This design was run with modified .lib files in place of the original ASAP7 PDK's. Gate delays, capacitances and power were changed (see the excerpt below), so these are not the results of the original ASAP7. The PDK's .lef, .gds and wire RC files are unchanged.

===== config.mk =====
export PLATFORM = asap7
export DESIGN_NAME = ibex_multdiv_arbiter
export DESIGN_NICKNAME = d
export VERILOG_FILES = /design/src/rtl/ibex_multdiv_arbiter.sv
export SDC_FILE = /design/constraint.sdc
export NUM_CORES = 1
export LEC_CHECK = 0
export BUFFER_PORTS_ARGS = -buffer_cell BUFx2_ASAP7_75t_R
export CORE_MARGIN = 3
export CORE_UTILIZATION = 47
export CORNER = TC
export DETAILED_ROUTE_END_ITERATION = 8
export GPL_ROUTABILITY_DRIVEN = 1
export PLACE_DENSITY = 0.89
export SYNTH_ARGS = -nofsm -noshare
export SYNTH_HDL_FRONTEND = slang
export SYNTH_SLANG_ARGS = --single-unit
export TC_NLDM_LIB_FILES = /design/modified/asap7sc7p5t_AO_RVT_TT_nldm_211120.lib /design/modified/asap7sc7p5t_INVBUF_RVT_TT_nldm_220122.lib /design/modified/asap7sc7p5t_OA_RVT_TT_nldm_211120.lib /design/modified/asap7sc7p5t_SIMPLE_RVT_TT_nldm_211120.lib /design/modified/asap7sc7p5t_SEQ_RVT_TT_nldm_220123.lib

===== constraint.sdc =====
# times in ps, capacitances in fF
create_clock -name clk_i -period 610 [get_ports clk_i]
set_input_delay 30.5 -clock clk_i [delete_from_list [all_inputs] [get_ports clk_i]]
set_output_delay 30.5 -clock clk_i [all_outputs]
set_load 3 [all_outputs]

===== src/rtl/ibex_multdiv_arbiter.sv =====
// Two-port arbiter in front of one shared multi-cycle multiply/divide unit (IDLE -> BUSY -> RESP).
// Optional MDARB_RR_EN selects round-robin arbitration; without it port 0 has fixed priority.
module ibex_multdiv_arbiter #(
  parameter int CYC_W = 6
) (
  input  logic             clk_i,
  input  logic             rst_i,
  input  logic [1:0]       req_valid_i,
  output logic [1:0]       req_ready_o,
  input  logic [3:0]       req_operator_i,
  input  logic [3:0]       req_signed_mode_i,
  input  logic [63:0]      req_op_a_i,
  input  logic [63:0]      req_op_b_i,
  output logic             md_mult_en_o,
  output logic             md_div_en_o,
  output logic [1:0]       md_operator_o,
  output logic [1:0]       md_signed_mode_o,
  output logic [31:0]      md_op_a_o,
  output logic [31:0]      md_op_b_o,
  input  logic [31:0]      md_result_i,
  input  logic             md_valid_i,
  output logic             rsp_valid_o,
  input  logic             rsp_ready_i,
  output logic             rsp_id_o,
  output logic [31:0]      rsp_result_o,
  output logic [CYC_W-1:0] rsp_cycles_o
);

  typedef enum logic [1:0] {S_IDLE, S_BUSY, S_RESP} state_t;

  localparam logic [CYC_W-1:0] CYC_ONE = CYC_W'(1);
  localparam logic [CYC_W-1:0] CYC_MAX = '1;

  state_t           r_state, w_state_nxt;
  logic             r_gid;
  logic [1:0]       r_operator;
  logic [1:0]       r_signed_mode;
  logic [31:0]      r_op_a;
  logic [31:0]      r_op_b;
  logic             r_rsp_id;
  logic [31:0]      r_result;
  logic [CYC_W-1:0] r_cycles;
  logic [CYC_W-1:0] r_cnt;
  logic [CYC_W-1:0] w_cnt_inc;
  logic             w_grant;
  logic             w_gid;

`ifdef MDARB_RR_EN
  logic r_rr_ptr;
  // The pointer only breaks ties; a lone requester always wins.
  assign w_gid = (req_valid_i == 2'b11) ? r_rr_ptr : ~req_valid_i[0];
`else
  assign w_gid = ~req_valid_i[0];
`endif

  assign w_cnt_inc = (r_cnt == CYC_MAX) ? r_cnt : r_cnt + CYC_ONE;

  always_comb begin
    w_state_nxt  = r_state;
    w_grant      = 1'b0;
    req_ready_o  = 2'b00;
    md_mult_en_o = 1'b0;
    md_div_en_o  = 1'b0;
    case (r_state)
      S_IDLE: begin
        // Gated by reset so the accept strobe cannot leak while the state is being forced.
        if (!rst_i && (|req_valid_i)) begin
          w_grant     = 1'b1;
          req_ready_o = w_gid ? 2'b10 : 2'b01;
          w_state_nxt = S_BUSY;
        end
      end
      S_BUSY: begin
        md_mult_en_o = ~r_operator[1];
        md_div_en_o  = r_operator[1];
        if (md_valid_i) w_state_nxt = S_RESP;
      end
      S_RESP: begin
        if (rsp_ready_i) w_state_nxt = S_IDLE;
      end
      default: w_state_nxt = S_IDLE;
    endcase
  end

  always_ff @(posedge clk_i or posedge rst_i) begin
    if (rst_i) begin
      r_state       <= S_IDLE;
      r_gid         <= 1'b0;
      r_operator    <= 2'b00;
      r_signed_mode <= 2'b00;
      r_op_a        <= 32'd0;
      r_op_b        <= 32'd0;
      r_rsp_id      <= 1'b0;
      r_result      <= 32'd0;
      r_cycles      <= '0;
      r_cnt         <= '0;
`ifdef MDARB_RR_EN
      r_rr_ptr      <= 1'b0;
`endif
    end else begin
      r_state <= w_state_nxt;
      if (w_grant) begin
        r_gid         <= w_gid;
        r_operator    <= w_gid ? req_operator_i[3:2]    : req_operator_i[1:0];
        r_signed_mode <= w_gid ? req_signed_mode_i[3:2] : req_signed_mode_i[1:0];
        r_op_a        <= w_gid ? req_op_a_i[63:32]      : req_op_a_i[31:0];
        r_op_b        <= w_gid ? req_op_b_i[63:32]      : req_op_b_i[31:0];
        r_cnt         <= '0;
`ifdef MDARB_RR_EN
        r_rr_ptr      <= ~r_rr_ptr;
`endif
      end
      if (r_state == S_BUSY) begin
        r_cnt <= w_cnt_inc;
        // The completion cycle itself is part of the reported busy time.
        if (md_valid_i) begin
          r_result <= md_result_i;
          r_cycles <= w_cnt_inc;
          r_rsp_id <= r_gid;
        end
      end
    end
  end

  assign md_operator_o    = r_operator;
  assign md_signed_mode_o = r_signed_mode;
  assign md_op_a_o        = r_op_a;
  assign md_op_b_o        = r_op_b;
  assign rsp_valid_o      = (r_state == S_RESP);
  assign rsp_id_o         = r_rsp_id;
  assign rsp_result_o     = r_result;
  assign rsp_cycles_o     = r_cycles;

endmodule


===== asap7_excerpts/config.mk =====
# From asap7/config.mk (excerpt)
# A value set with ?= is a default, which the design's own settings replace.
export DONT_USE_CELLS          = *x1p*_ASAP7* *xp*_ASAP7*
export DONT_USE_CELLS          += SDF* ICG*
export IO_PLACER_H             ?= M4
export IO_PLACER_V             ?= M5
export MIN_ROUTING_LAYER       ?= M2
export MIN_CLK_ROUTING_LAYER   ?= M4
export MAX_ROUTING_LAYER       ?= M7

===== asap7_excerpts/tech.lef =====
# From asap7/lef/asap7_tech_1x_201209.lef (excerpt)
LAYER M2
  TYPE ROUTING ;
  DIRECTION HORIZONTAL ;
  WIDTH 0.018 ;
  PITCH 0.045 0.036 ;
END M2
LAYER M3
  TYPE ROUTING ;
  DIRECTION VERTICAL ;
  PITCH 0.036 ;
  WIDTH 0.018 ;
END M3
LAYER M4
  TYPE ROUTING ;
  DIRECTION HORIZONTAL ;
  PITCH 0.048 ;
  WIDTH 0.024 ;
END M4
LAYER M5
  TYPE ROUTING ;
  DIRECTION VERTICAL ;
  PITCH 0.048 ;
  WIDTH 0.024 ;
END M5
LAYER M6
  TYPE ROUTING ;
  DIRECTION HORIZONTAL ;
  PITCH 0.064 ;
  WIDTH 0.032 ;
END M6
LAYER M7
  TYPE ROUTING ;
  DIRECTION VERTICAL ;
  PITCH 0.064 ;
  WIDTH 0.032 ;
  TYPE ROUTING ;
  DIRECTION VERTICAL ;
END M7
# From asap7/lef/asap7sc7p5t_28_R_1x_220121a.lef (excerpt)
SITE asap7sc7p5t
  CLASS CORE ;
  SIZE 0.054 BY 0.270 ;
END asap7sc7p5t

===== asap7_excerpts/setRC.tcl =====
# From asap7/setRC.tcl (excerpt)
# Resistance in kohm and capacitance in fF, per um of wire. Final timing uses extracted values instead.
set_layer_rc -layer M2 -resistance 4.62311E-02 -capacitance 1.84542E-01
set_layer_rc -layer M3 -resistance 3.63251E-02 -capacitance 1.53955E-01
set_layer_rc -layer M4 -resistance 2.03083E-02 -capacitance 1.89434E-01
set_layer_rc -layer M5 -resistance 1.93005E-02 -capacitance 1.71593E-01
set_layer_rc -layer M6 -resistance 1.18619E-02 -capacitance 1.76146E-01
set_layer_rc -layer M7 -resistance 1.25311E-02 -capacitance 1.47030E-01
set_wire_rc -signal -resistance 3.23151E-02 -capacitance 1.73323E-01
set_wire_rc -clock -resistance 5.13971E-02 -capacitance 1.44549E-01

===== asap7_excerpts/modified/cells.lib =====
/* modified .lib: these are not the original PDK's values */
/* An excerpt, not the whole library; the values are the modified ones that the flow read. It holds,
   for a selection of cell families, the type with the most instances after synthesis (run 1). It
   also covers part of the worst setup path after layout (run 1). Some of that path's arcs have
   their delay table, with only the index points near the path's slews and loads. Further tables are
   examples, with their first few index points only. Units and nominal conditions, the same in each
   file, are given once. Other cells, attributes and tables are omitted. */
/* /design/modified/asap7sc7p5t_AO_RVT_TT_nldm_211120.lib (modified) */
library (asap7sc7p5t_AO_RVT_TT_nldm_211120) {
  delay_model : table_lookup;
  capacitive_load_unit (1,ff);
  leakage_power_unit : "1pW";
  time_unit : "1ps";
  voltage_unit : "1V";
  nom_voltage : 0.7;
  lu_table_template (delay_template_7x7_x1) {
    variable_1 : input_net_transition;
    variable_2 : total_output_net_capacitance;
  }
  power_lut_template (power_template_7x7_x1) {
    variable_1 : input_transition_time;
    variable_2 : total_output_net_capacitance;
  }
  cell (AO31x2_ASAP7_75t_R) {
    area : 0.23328;
    leakage_power () {
      value : 411.914;
    }
    pin (Y) {
      direction : output;
      function : "(A1 * A2 * A3) + (B)";
      timing () {
        related_pin : "A1";
        timing_sense : positive_unate;
        timing_type : combinational;
        cell_rise (delay_template_7x7_x1) {
          index_1 ("5, 10");
          index_2 ("1.44, 2.88");
          values ( \
            "27.1598, 32.0059", \
            "28.9376, 33.7738" \
          );
        }
      }
      internal_power () {
        related_pin : "B";
        when : "(!A1 * !A2 * !A3)";
        rise_power (power_template_7x7_x1) {
          index_1 ("5, 10, 20");
          index_2 ("1.44, 2.88");
          values ( \
            "0.15302, 0.162011", \
            "0.143475, 0.151907", \
            "0.132912, 0.138575" \
          );
        }
      }
    }
    pin (A1) {
      direction : input;
      capacitance : 1.08541;
    }
    pin (A2) {
      direction : input;
      capacitance : 1.01032;
    }
    pin (A3) {
      direction : input;
      capacitance : 1.00024;
    }
    pin (B) {
      direction : input;
      capacitance : 0.893539;
    }
  }
}
/* /design/modified/asap7sc7p5t_INVBUF_RVT_TT_nldm_220122.lib (modified) */
library (asap7sc7p5t_INVBUF_RVT_TT_nldm_211120) {
  lu_table_template (delay_template_7x7_x1) {
    variable_1 : input_net_transition;
    variable_2 : total_output_net_capacitance;
  }
  cell (BUFx2_ASAP7_75t_R) {
    area : 0.0729;
    leakage_power () {
      value : 259.209;
    }
    pin (Y) {
      direction : output;
      function : "A";
      timing () {
        related_pin : "A";
        timing_sense : positive_unate;
        timing_type : combinational;
        cell_rise (delay_template_7x7_x1) {
          index_1 ("10, 20");
          index_2 ("1.44, 2.88, 5.76, 11.52");
          values ( \
            "30.4905, 35.7795, 45.6932, 64.2203", \
            "35.7544, 41.0792, 50.7715, 69.2942" \
          );
        }
      }
    }
    pin (A) {
      direction : input;
      capacitance : 0.635792;
    }
  }
  cell (BUFx4f_ASAP7_75t_R) {
    area : 0.11664;
    pin (Y) {
      direction : output;
      function : "A";
      timing () {
        related_pin : "A";
        timing_sense : positive_unate;
        timing_type : combinational;
        cell_rise (delay_template_7x7_x1) {
          index_1 ("20, 40");
          index_2 ("11.52, 23.04, 46.08");
          values ( \
            "49.4993, 68.1053, 105.147", \
            "58.0118, 76.8381, 113.694" \
          );
        }
      }
    }
    pin (A) {
      direction : input;
      capacitance : 1.19499;
    }
  }
  cell (INVx1_ASAP7_75t_R) {
    area : 0.04374;
    leakage_power () {
      value : 53.2052;
    }
    pin (Y) {
      direction : output;
      function : "!A";
      timing () {
        related_pin : "A";
        timing_sense : negative_unate;
        timing_type : combinational;
        cell_rise (delay_template_7x7_x1) {
          index_1 ("5, 10, 20");
          index_2 ("0.72, 1.44, 2.88");
          values ( \
            "7.04529, 10.0381, 15.887", \
            "8.87335, 11.8482, 17.6592", \
            "11.8251, 15.574, 21.5879" \
          );
        }
      }
    }
    pin (A) {
      direction : input;
      capacitance : 0.725316;
    }
  }
}
/* /design/modified/asap7sc7p5t_OA_RVT_TT_nldm_211120.lib (modified) */
library (asap7sc7p5t_OA_RVT_TT_nldm_211120) {
  lu_table_template (delay_template_7x7_x1) {
    variable_1 : input_net_transition;
    variable_2 : total_output_net_capacitance;
  }
  power_lut_template (power_template_7x7_x1) {
    variable_1 : input_transition_time;
    variable_2 : total_output_net_capacitance;
  }
  cell (OA21x2_ASAP7_75t_R) {
    area : 0.10206;
    leakage_power () {
      value : 195.604;
    }
    pin (Y) {
      direction : output;
      function : "(A1 * B) + (A2 * B)";
      timing () {
        related_pin : "A1";
        timing_sense : positive_unate;
        timing_type : combinational;
        cell_rise (delay_template_7x7_x1) {
          index_1 ("5, 10, 20");
          index_2 ("1.44, 2.88");
          values ( \
            "18.7211, 21.9943", \
            "20.0709, 23.3419", \
            "23.009, 26.2303" \
          );
        }
      }
      internal_power () {
        related_pin : "B";
        when : "(!A1 * A2)";
        rise_power (power_template_7x7_x1) {
          index_1 ("5, 10");
          index_2 ("1.44, 2.88");
          values ( \
            "0.183646, 0.192521", \
            "0.179731, 0.188338" \
          );
        }
      }
    }
    pin (A1) {
      direction : input;
      capacitance : 0.532497;
    }
    pin (A2) {
      direction : input;
      capacitance : 0.561495;
    }
    pin (B) {
      direction : input;
      capacitance : 0.549748;
    }
  }
}
/* /design/modified/asap7sc7p5t_SIMPLE_RVT_TT_nldm_211120.lib (modified) */
library (asap7sc7p5t_SIMPLE_RVT_TT_nldm_211120) {
  lu_table_template (delay_template_7x7_x1) {
    variable_1 : input_net_transition;
    variable_2 : total_output_net_capacitance;
  }
  cell (AND2x2_ASAP7_75t_R) {
    area : 0.08748;
    leakage_power () {
      value : 208.203;
    }
    pin (Y) {
      direction : output;
      function : "(A * B)";
      timing () {
        related_pin : "B";
        timing_sense : positive_unate;
        timing_type : combinational;
        cell_rise (delay_template_7x7_x1) {
          index_1 ("40, 80, 160");
          index_2 ("1.44, 2.88, 5.76");
          values ( \
            "30.0612, 33.8375, 40.3898", \
            "37.0031, 40.8204, 47.423", \
            "46.1293, 50.1567, 56.8021" \
          );
        }
      }
    }
    pin (A) {
      direction : input;
      capacitance : 0.497826;
    }
    pin (B) {
      direction : input;
      capacitance : 0.542112;
    }
  }
  cell (AND3x1_ASAP7_75t_R) {
    area : 0.08748;
    pin (Y) {
      direction : output;
      function : "(A * B * C)";
      timing () {
        related_pin : "C";
        timing_sense : positive_unate;
        timing_type : combinational;
        cell_rise (delay_template_7x7_x1) {
          index_1 ("80, 160");
          index_2 ("2.88, 5.76, 11.52");
          values ( \
            "45.269, 57.7391, 81.393", \
            "52.1432, 64.6359, 88.4171" \
          );
        }
      }
    }
    pin (A) {
      direction : input;
      capacitance : 0.607448;
    }
    pin (B) {
      direction : input;
      capacitance : 0.569605;
    }
    pin (C) {
      direction : input;
      capacitance : 0.568859;
    }
  }
  cell (NAND2x1_ASAP7_75t_R) {
    area : 0.08748;
    leakage_power () {
      value : 98.5343;
    }
    pin (Y) {
      direction : output;
      function : "(!A) + (!B)";
      timing () {
        related_pin : "A";
        timing_sense : negative_unate;
        timing_type : combinational;
        cell_rise (delay_template_7x7_x1) {
          index_1 ("5, 10");
          index_2 ("0.72, 1.44, 2.88");
          values ( \
            "14.5279, 18.6778, 26.7719", \
            "16.9295, 21.2156, 29.2827" \
          );
        }
      }
    }
    pin (A) {
      direction : input;
      capacitance : 1.01989;
    }
    pin (B) {
      direction : input;
      capacitance : 1.02004;
    }
  }
  cell (NOR3x1_ASAP7_75t_R) {
    area : 0.16038;
    leakage_power () {
      value : 112.423;
    }
    pin (Y) {
      direction : output;
      function : "(!A * !B * !C)";
      timing () {
        related_pin : "A";
        timing_sense : negative_unate;
        timing_type : combinational;
        cell_rise (delay_template_7x7_x1) {
          index_1 ("5, 10");
          index_2 ("0.72, 1.44");
          values ( \
            "8.79682, 11.6651", \
            "10.0897, 13.0375" \
          );
        }
      }
    }
    pin (A) {
      direction : input;
      capacitance : 1.46058;
    }
    pin (B) {
      direction : input;
      capacitance : 1.41881;
    }
    pin (C) {
      direction : input;
      capacitance : 1.37107;
    }
  }
  cell (OR4x1_ASAP7_75t_R) {
    area : 0.10206;
    leakage_power () {
      value : 103.039;
    }
    pin (Y) {
      direction : output;
      function : "(A) + (B) + (C) + (D)";
      timing () {
        related_pin : "A";
        timing_sense : positive_unate;
        timing_type : combinational;
        cell_rise (delay_template_7x7_x1) {
          index_1 ("5, 10");
          index_2 ("0.72, 1.44, 2.88");
          values ( \
            "18.4902, 22.6902, 30.6677", \
            "20.8122, 24.9924, 32.9773" \
          );
        }
      }
    }
    pin (A) {
      direction : input;
      capacitance : 0.757142;
    }
    pin (B) {
      direction : input;
      capacitance : 0.700856;
    }
    pin (C) {
      direction : input;
      capacitance : 0.695677;
    }
    pin (D) {
      direction : input;
      capacitance : 0.720385;
    }
  }
  cell (TIEHIx1_ASAP7_75t_R) {
    area : 0.04374;
    leakage_power () {
      value : 1.18372;
    }
    pin (H) {
      direction : output;
      function : "1";
    }
  }
  cell (XNOR2x2_ASAP7_75t_R) {
    area : 0.16038;
    leakage_power () {
      value : 255.46;
    }
    pin (Y) {
      direction : output;
      function : "(A * B) + (!A * !B)";
      timing () {
        related_pin : "A";
        timing_sense : positive_unate;
        timing_type : combinational;
        when : "B";
        cell_rise (delay_template_7x7_x1) {
          index_1 ("5, 10, 20");
          index_2 ("1.44, 2.88");
          values ( \
            "24.1316, 28.2042", \
            "25.404, 29.476", \
            "27.8814, 31.9399" \
          );
        }
      }
    }
    pin (A) {
      direction : input;
      capacitance : 0.924022;
    }
    pin (B) {
      direction : input;
      capacitance : 0.893331;
    }
  }
}
/* /design/modified/asap7sc7p5t_SEQ_RVT_TT_nldm_220123.lib (modified) */
library (asap7sc7p5t_SEQ_RVT_TT_nldm_220123) {
  lu_table_template (delay_template_7x7) {
    variable_1 : input_net_transition;
    variable_2 : total_output_net_capacitance;
  }
  power_lut_template (passive_power_template_7x1) {
    variable_1 : input_transition_time;
  }
  cell (DFFASRHQNx1_ASAP7_75t_R) {
    area : 0.37908;
    leakage_power () {
      value : 308.754;
    }
    pin (QN) {
      direction : output;
      function : "IQN";
      timing () {
        related_pin : "CLK";
        timing_sense : non_unate;
        timing_type : rising_edge;
        cell_rise (delay_template_7x7) {
          index_1 ("20, 40, 80");
          index_2 ("5.76, 11.52");
          values ( \
            "104.404, 134.535", \
            "111.321, 141.422", \
            "121.12, 151.243" \
          );
        }
      }
    }
    pin (CLK) {
      direction : input;
      capacitance : 0.481415;
      internal_power () {
        when : "(!D * !RESETN * !SETN * !QN)";
        rise_power (passive_power_template_7x1) {
          index_1 ("5, 10, 20");
          values ( \
            "0.475285, 0.470112, 0.461426" \
          );
        }
      }
    }
    pin (D) {
      direction : input;
      capacitance : 0.584146;
    }
    pin (RESETN) {
      direction : input;
      capacitance : 0.769382;
    }
    pin (SETN) {
      direction : input;
      capacitance : 1.12263;
    }
    ff (IQN,IQNN) {
      clear : "!SETN";
      clocked_on : "CLK";
      next_state : "!D";
      preset : "!RESETN";
    }
  }
}

Results with the modified .lib:
# Yosys cells after proc, flatten, opt, wreduce, memory -nomap -nowiden
# Cells that the tools add are included.
# Widths: inputs -> output; s select.
word_totals:
  regBits: 116
  elab_cells: 44
  output_inout_bits: 112
  input_bits: 174
op_classes:
  reduce_logical: 7
  muxes: 18
  n_eq_ne: 6
  bitwise: 2
  addsub: 1
ops:
  columns: ["operator", "count"]
  rows:
  - ["$mux 32", 2]
  - ["$mux 6", 3]
  - ["$mux 2", 8]
  - ["$add 6x1->6 const B", 1]
  - ["$eq 6x6->1 const B", 1]
  - ["$pmux 2 s3", 1]
  - ["$mux 1", 4]
  - ["$ne 2x2->1 const B", 2]
  - ["$reduce_and 3->1", 1]
  - ["$eq 2x1->1 const B", 1]
  - ["$eq 2x2->1 const B", 1]
  - ["$logic_not 2->1", 1]
  - ["$ne 2x1->1 const B", 1]
  - ["$not 1->1", 2]
  - ["$reduce_and 2->1", 1]
  - ["$reduce_bool 2->1", 1]
  - ["$reduce_or 2->1", 1]
  - ["$logic_and 1x1->1", 1]
  - ["$logic_not 1->1", 1]

# Depth between registers and ports, before layout
# Gate-level depths: netlist (run 1).
depth:
  word_depth: 6
  mapped_depth: 5
  mapped_depth_nobuf: 3

# Worst setup path before layout (run 1)
# No wires, ideal clock.
synth_path:
  path_kind: "input to register"
  startpoint: "in rst_i"
  endpoint: "reg r_op_a[0] (netlist: md_op_a_o[0])"
  cell_stages: 4
  path_buffers: 1
  setup_time_ps: 23.3
  t_arrival_ps: 568.9
  path_slack_ps: 17.9
  t_required_ps: 586.7
  cell_sequence: "INVx1 BUFx2 AO31x2 OA21x2"
synth_via:
  elab_chain_cells: 4
synth_lines:
  columns: ["item", "line_no", "text"]
  rows:
  - ["from (decl)", "7", "input logic rst_i,"]
  - ["$logic_not 1->1 (no line)", null, null]
  - ["$logic_and 1x1->1", "67", "if (!rst_i && (|req_valid_i)) begin"]
  - ["$mux 1", "67", null]
  - ["$mux 1", "64", "case (r_state)"]
  - ["to (signal assigned)", "106", "r_op_a <= w_gid ? req_op_a_i[63:32] : req_op_a_i[31:0];"]
  - ["to (decl)", "38", "logic [31:0] r_op_a;"]
# No other way between the ends.
# A chain may end at the register's enable or synchronous reset.

# Worst setup path in the final report (run 1)
layout_path:
  startpoint: "reg r_state[0]"
  endpoint: "out req_ready_o[1]"
layout_via:
  elab_chain_cells: 2
layout_lines:
  columns: ["item", "line_no", "text"]
  rows:
  - ["from (decl)", "34", "state_t r_state, w_state_nxt;"]
  - ["from (signal assigned)", "101", "r_state <= w_state_nxt;"]
  - ["$logic_not 2->1", "64", null]
  - ["$mux 2", "64", null]
  - ["to (decl)", "9", "output logic [1:0] req_ready_o,"]
# No other way between the ends.

# Use of the excerpt's cells after synthesis (run 1)
synth_cells_by_type:
  columns: ["cell", "count", "area_um2"]
  rows:
  - ["INVx1", 117, 5.118]
  - ["DFFASRHQNx1", 116, 43.973]
  - ["OA21x2", 103, 10.512]
  - ["AO31x2", 73, 17.029]
  - ["AND2x2", 72, 6.299]
  - ["BUFx2", 55, 4.010]
  - ["OR4x1", 33, 3.368]
  - ["AND3x1", 6, 0.525]
  - ["NAND2x1", 3, 0.262]
  - ["NOR3x1", 1, 0.160]
  - ["XNOR2x2", 1, 0.160]
  - ["TIEHIx1", 1, 0.044]
  - ["other types (17)", 113, 11.474]
  - ["all cells", 694, 102.935]

# Cell delays on the worst setup path of the routed design (run 1)
# Extracted parasitics: loads include the wires, and delays are computed at the effective capacitance, not at the whole load.
layout_launch:
  path_kind: "register to output"
  launch_clock_arrival_ps: 152.1
layout_arcs:
  columns: ["cell", "pins", "edge_in_out", "wire_delay_in_ps", "in_slew_ps", "load_cap_fF", "cell_delay_ps"]
  rows:
  - ["DFFASRHQNx1", "CLK to QN", "rise to rise", 0.0, 26.7, 9.28, 124.3]
  - ["AND2x2", "B to Y", "rise to rise", 1.1, 120.1, 5.68, 51.5]
  - ["BUFx4f", "A to Y", "rise to rise", 0.5, 33.8, 35.71, 88.6]
  - ["AND3x1", "C to Y", "rise to rise", 5.3, 145.5, 5.68, 62.7]
  - ["AND2x2", "B to Y", "rise to rise", 0.3, 60.0, 0.85, 32.0]
  - ["BUFx2", "A to Y", "rise to rise", 0.1, 14.2, 3.53, 40.0]
layout_path_end:
  t_arrival_ps: 558.9
  t_required_ps: 579.5
  path_slack_ps: 20.6

Results with the modified .lib:
==> impl_metrics.yaml, run 1 <==
cells_and_area:
  drive_gt1_frac: 0.681
  finalNetCount: 1676
  final_cells: 1621
  fillCellCount: 722
  synthToLayoutAreaGrowth_pct: 63.3
  antenna_cells: 0
  fin_area_um2: 168
grt:
  grt_first_pass_wirelength_um: 5280
  overflow: 0
  grt_pass1_vias: 9157
  grt_usage: 0.0983
  grt_max_degree: 101
timing:
  maxSlewHeadroom: 0.125
  hold_violations: 0
  setup_viol: 0
  skew_ps: 8.70
  final.setup.worst_slack_ps: 20.6
  period_needed_ps: 589
  period_share: 0.966
  finalSetupTns_ps: 0
  worst_pin_slew_ps: 280
  rsz0062_at_grt: "no"
  fmax_mhz: 1700
  maxSlewViolCount: 0
yosys:
  synth_seq_cells: 116
  yosysMostFrequentCell: "INVx1"
  avgSynthCellArea_um2: 0.148
  synthArstFlopShare: 1.00
  synth.top_cells.by_count: "INVx1 (117), DFFASRHQNx1 (116), OA21x2 (103)"
  netlist_area_um2: 103
  ys.flop_type: "DFFASRHQNx1"
  synth_top_area_cell: "DFFASRHQNx1"
  ys_types: 29
  yosys-top-cells-area: "DFFASRHQNx1 (43%), AO31x2 (17%), OA21x2 (10%)"
  synthCells: 694
  ys_seq_area_frac: 0.427
  yosysWarnings: 1
  yosysTopAreaCellShare: 0.427
clock_network:
  numCtsBuffers: 17
  clkSlewWorstSetupHoldPaths_ps: 28
  cts_buffer_depth: 2
  cts_sinks: 116
  root_buffer: "BUFx4"
  clock_latency_ps: 154
  h-tree-depth: 4
  cts_tree: "done"
place:
  place_hpwl_um: 2430
  dpl_cell_area_um2: 129
  globalplace.congestion: 0.573
  io_buffers: 285
  placed_cells: 1149
  place_ws_ps: 134
floorplan:
  num_rows: 53
  fp.dieArea_um2: 433
  start_util: 0.488
  die_w_um: 20.8
  die_h_um: 20.8
  core_um2: 211
  top_level_ports: 286
pwr:
  powerDensity_nw_per_um2: 14000
  finalPower_mw: 2.35
  p_leak_nw: 206
  ir_drop_uv: 5110
critical_path:
  path_class: "flip-flop to output pin"
  cp.arrival_ps: 559
  cp-end-kind: "output pin"
  critPathLaunchType: "flip-flop"
  r2r_slack_ps: 124
  worstPathRequired_ps: 580
  path_max_fanout: 31
detailed_routing:
  drtPass1Iterations: 4
  wl_um: 4320
  ant_nets: 0
  vias_per_cell: 6.78
  drc: 0
  drt_iter0_markers: 328
  wire_per_inst_um: 2.67
  vias: 10989
flow_run:
  maxCapViolations: 0
run_status:
  outcome: "completed"
min_path:
  min_path_type: "input port to flip-flop"
## cell usage in the layout (no fill, tap or decap), drive strengths merged, types with 2 or more instances in the layout
master	Yosys	routed
OR4	33	33
NAND2	3	3
OR2	5	5
OR3	3	3
OR5	2	2
AOI22	2	2
OAI22	2	2
BUF	64	762
DFFASRHQN	116	116
OA21	103	103
OA31	4	4
AND3	6	6
AO31	73	73
AO21	71	71
AND2	72	72
CKINVDC	0	2
TIEHI	1	116
INV	117	123
AOI21	6	6
AND4	3	3
## cell families (layout without fill, tap and decap cells)
group,count (synthesis),in the layout,synth area share
and+or+nand+nor,131,131,0.120
other,1,116,0.000425
AOI/OAI and AO/OA,264,264,0.353
DFF,116,116,0.427
buffers and inverters,181,887,0.0980
xor gates and xnor gates,1,1,0.00156
## worst max-delay path, stage by stage, from the launching register on
cell and delay, ps:
DFFASRHQNx1 124, AND2x2 52, BUFx4f 89, AND3x1 63
AND2x2 32, BUFx2 40
## per-layer routing
layer  wire (um)  track usage  vias to the layer above
M1             -            -                     3851
M2          1090        0.164                     5794
M3          2200        0.192                     1073
M4           633       0.0648                      267
M5           390       0.0655                        2
M6             0            0                        2
M7             6            0                        -
## power breakdown
group / leakage, nW / internal [mW] / switching (mW) / total, mW
Sequential: 22.9 / 0.682 / 0.0536 / 0.736
Clock: 18.6 / 0.404 / 0.122 / 0.526
Combinational: 165 / 0.624 / 0.462 / 1.09
Total: 206 / 1.71 / 0.638 / 2.35
## per-stage QoR
| stage | util | hold WS (ps) |
|---|---|---|
| 2_1_floorplan | - | 47.2 |
| 3_3_place_gp | 0.610 | 74.5 |
| 3_5_place_dp | 0.610 | 75.6 |
| 4_1_cts | 0.728 | -76.1 |
| 5_1_grt | 0.797 | -1.13 |
| 6_report | 0.797 | 3.80 |
## layout make-up
type                       instances  area (um2)  area share
multi-input combinational        396        48.8       0.291
tap                              106        3.09      0.0184
timing repair buffer             738        54.7       0.326
sequential                       116        44.0       0.262
inverter                         117        5.18      0.0308
clock buffer                      24        5.96      0.0355
tie                              116        5.07      0.0302
clock inverter                     8        1.22     0.00729
## registers in the layout, summed over array words and instances, names as in the netlist
register,cells
r_state,2
r_cnt,6
r_gid,1
rsp_id_o,1
md_signed_mode_o,2
rsp_cycles_o,6
md_op_a_o,32
md_operator_o,2
md_op_b_o,32
rsp_result_o,32
## repair_timing
item	in CTS	in global routing
setup buffers	2	0
endpoints found under the setup margin	1	1
hold endpoints to repair	143	99
hold buffers	239	199
## worst paths after layout
| check | depth (start not counted) | to | start |
|---|---|---|---|
| max | 5 | req_ready_o[1] | r_state[0] |
| min reg2reg | 1 | r_gid | r_gid |
| min in group asynchronous | 5 | md_op_a_o[6] | rst_i |
| max in group asynchronous | 5 | md_operator_o[1] | rst_i |
| min | 6 | md_op_a_o[28] | req_op_a_i[28] |
| max reg2reg | 4 | r_state[1] | r_state[0] |
Power figures use the tool's default switching activity.
==> inputs of run 2 (changes only) <==
--- a/config.mk
+++ b/config.mk
@@ -7,11 +7,11 @@
 export LEC_CHECK = 0
 export BUFFER_PORTS_ARGS = -buffer_cell BUFx2_ASAP7_75t_R
 export CORE_MARGIN = 3
-export CORE_UTILIZATION = 47
+export CORE_UTILIZATION = 30
 export CORNER = TC
 export DETAILED_ROUTE_END_ITERATION = 8
 export GPL_ROUTABILITY_DRIVEN = 1
-export PLACE_DENSITY = 0.89
+export PLACE_DENSITY = 0.66
 export SYNTH_ARGS = -nofsm -noshare
 export SYNTH_HDL_FRONTEND = slang
 export SYNTH_SLANG_ARGS = --single-unit
Results with the modified .lib:
==> run 2 against run 1 <==
Compared with the run above: combinational power about the same; largest cell class unchanged; largest power group unchanged; maximum frequency grew 7.8%; first-iteration DRC count is 34% lower; via count down 7.4%; count of clock-buffer cells in the layout shrank 1; total power fell by 4.9%; worst setup slack better by 43 ps; global-route usage down 3.1 points; routed wire length is 13% lower.
==> impl_metrics.yaml, run 2 (synthesized netlist as in run 1, its figures left out) <==
timing:
  worst_pin_slew_ps: 264
  maxSlewViolCount: 0
  fmax_mhz: 1830
  maxSlewHeadroom: 0.175
  whs_ps: 13.9
  hold_violations: 0
  finalSetupTns_ps: 0
  setup_viol: 0
  final.setup.worst_slack_ps: 63.3
  rsz0062_at_grt: "no"
  period_share: 0.896
  skew_ps: 10.5
  period_needed_ps: 547
place:
  placed_cells: 1178
  globalplace.congestion: 0.551
  dpl_cell_area_um2: 129
  io_buffers: 285
  place_ws_ps: 180
  place_hpwl_um: 2500
clock_network:
  numCtsBuffers: 17
  root_buffer: "BUFx4"
  cts_tree: "done"
  cts_sinks: 116
  h-tree-depth: 4
  cts_buffer_depth: 2
  clkSlewWorstSetupHoldPaths_ps: 26
  cts_resized: 0
  clock_latency_ps: 156
cells_and_area:
  seq_area_um2: 44.0
  final_common_cell: "BUFx2"
  synthToLayoutAreaGrowth_pct: 62.8
  antenna_cells: 0
  utilization: 0.502
  fin_area_um2: 168
  final_cells: 1656
  finalNetCount: 1683
  fillCellCount: 1501
  final_cell_mix: "BUFx2 (731), DFFASRHQNx1 (116), TIEHIx1 (116)"
  drive_gt1_frac: 0.683
  multiInputGateArea_um2: 48.8
grt:
  grt_first_pass_wirelength_um: 5120
  grt_max_degree: 72
  grt_usage: 0.0678
  grt_pass1_vias: 8993
  overflow: 0
detailed_routing:
  drc: 0
  vias: 10174
  ant_nets: 0
  wire_per_inst_um: 2.28
  vias_per_cell: 6.14
  drtPass1Iterations: 3
  wl_um: 3770
  drt_iter0_markers: 217
floorplan:
  die_h_um: 24.5
  fp.dieArea_um2: 601
  start_util: 0.308
  top_level_ports: 286
  die_w_um: 24.5
  core_um2: 334
  num_rows: 67
critical_path:
  crit_end: "rsp_valid_o"
  r2r_slack_ps: 135
  rr_endpoint: "md_op_b_o[14]"
  crit_chain: "BUFx3 > INVx1 > BUFx6f > AND2x2 > BUFx2"
  worstRegToRegCells: 5
  worstPathRequired_ps: 580
  path_max_fanout: 36
  cp.arrival_ps: 516
  worstSetupStartpoint: "r_state[1]"
  critPathLaunchType: "flip-flop"
  path_class: "flip-flop to output pin"
  slowest_delay_ps: 87
  slowest_stage: "DFFASRHQNx1"
  r2r-start: "r_state[1]"
  cp-end-kind: "output pin"
pwr:
  ir_drop_uv: 3760
  powerDensity_nw_per_um2: 13300
  finalPower_mw: 2.23
  p_leak_nw: 203
flow_run:
  maxCapViolations: 0
run_status:
  outcome: "completed"
min_path:
  min_path_type: "input port to flip-flop"
[run 2: critical path: cells and delay by family (launching register included)]
family / cells / cell delay [ps]
buf+inv: 4 / 214
flops: 1 / 87
simple gates: 1 / 46
[run 2: layout make-up]
type | count | area share
tap | 134 | 0.0233
inverter | 117 | 0.0309
timing repair buffer | 745 | 0.327
sequential | 116 | 0.262
multi-input combinational | 396 | 0.291
clock inverter | 9 | 0.00513
tie | 116 | 0.0303
clock buffer | 23 | 0.0292
[run 2: worst min path at each step]
| stage | from | to | slack, ps | cells past startpoint |
|---|---|---|---|---|
| floorplan | rsp_ready_i | r_state[1] | 47 | 2 |
| global placement | rsp_cycles_o[1] | rsp_cycles_o[1] | 75 | 1 |
| detailed placement | rst_i | md_op_b_o[28] | 75 | 2 |
| CTS | req_op_b_i[54] | md_op_b_o[22] | -78 | 3 |
| global route | rsp_ready_i | r_state[1] | 8 | 6 |
| finish | rsp_ready_i | r_state[1] | 14 | 6 |
[run 2: timing repair]
item | in CTS | in global routing
setup buffers | 0 | 0
hold buffers | 246 | 200
setup endpoints to repair | 0 | 0
endpoints found under the hold margin | 134 | 106
[run 2: routing by layer]
layer | GRT usage | wire length, um | up-vias
M7 | 0 | 0 | -
M6 | 0 | 0 | 0
M5 | 0.0422 | 366 | 2
M4 | 0.0478 | 523 | 241
M3 | 0.125 | 1720 | 712
M2 | 0.121 | 1160 | 5354
M1 | - | - | 3865
[run 2: power by group]
group | leakage [nW] | switching [mW] | internal (mW) | total, mW
clock | 15.1 | 0.115 | 0.328 | 0.443
sequential | 22.9 | 0.0458 | 0.682 | 0.728
combinational | 165 | 0.440 | 0.621 | 1.06
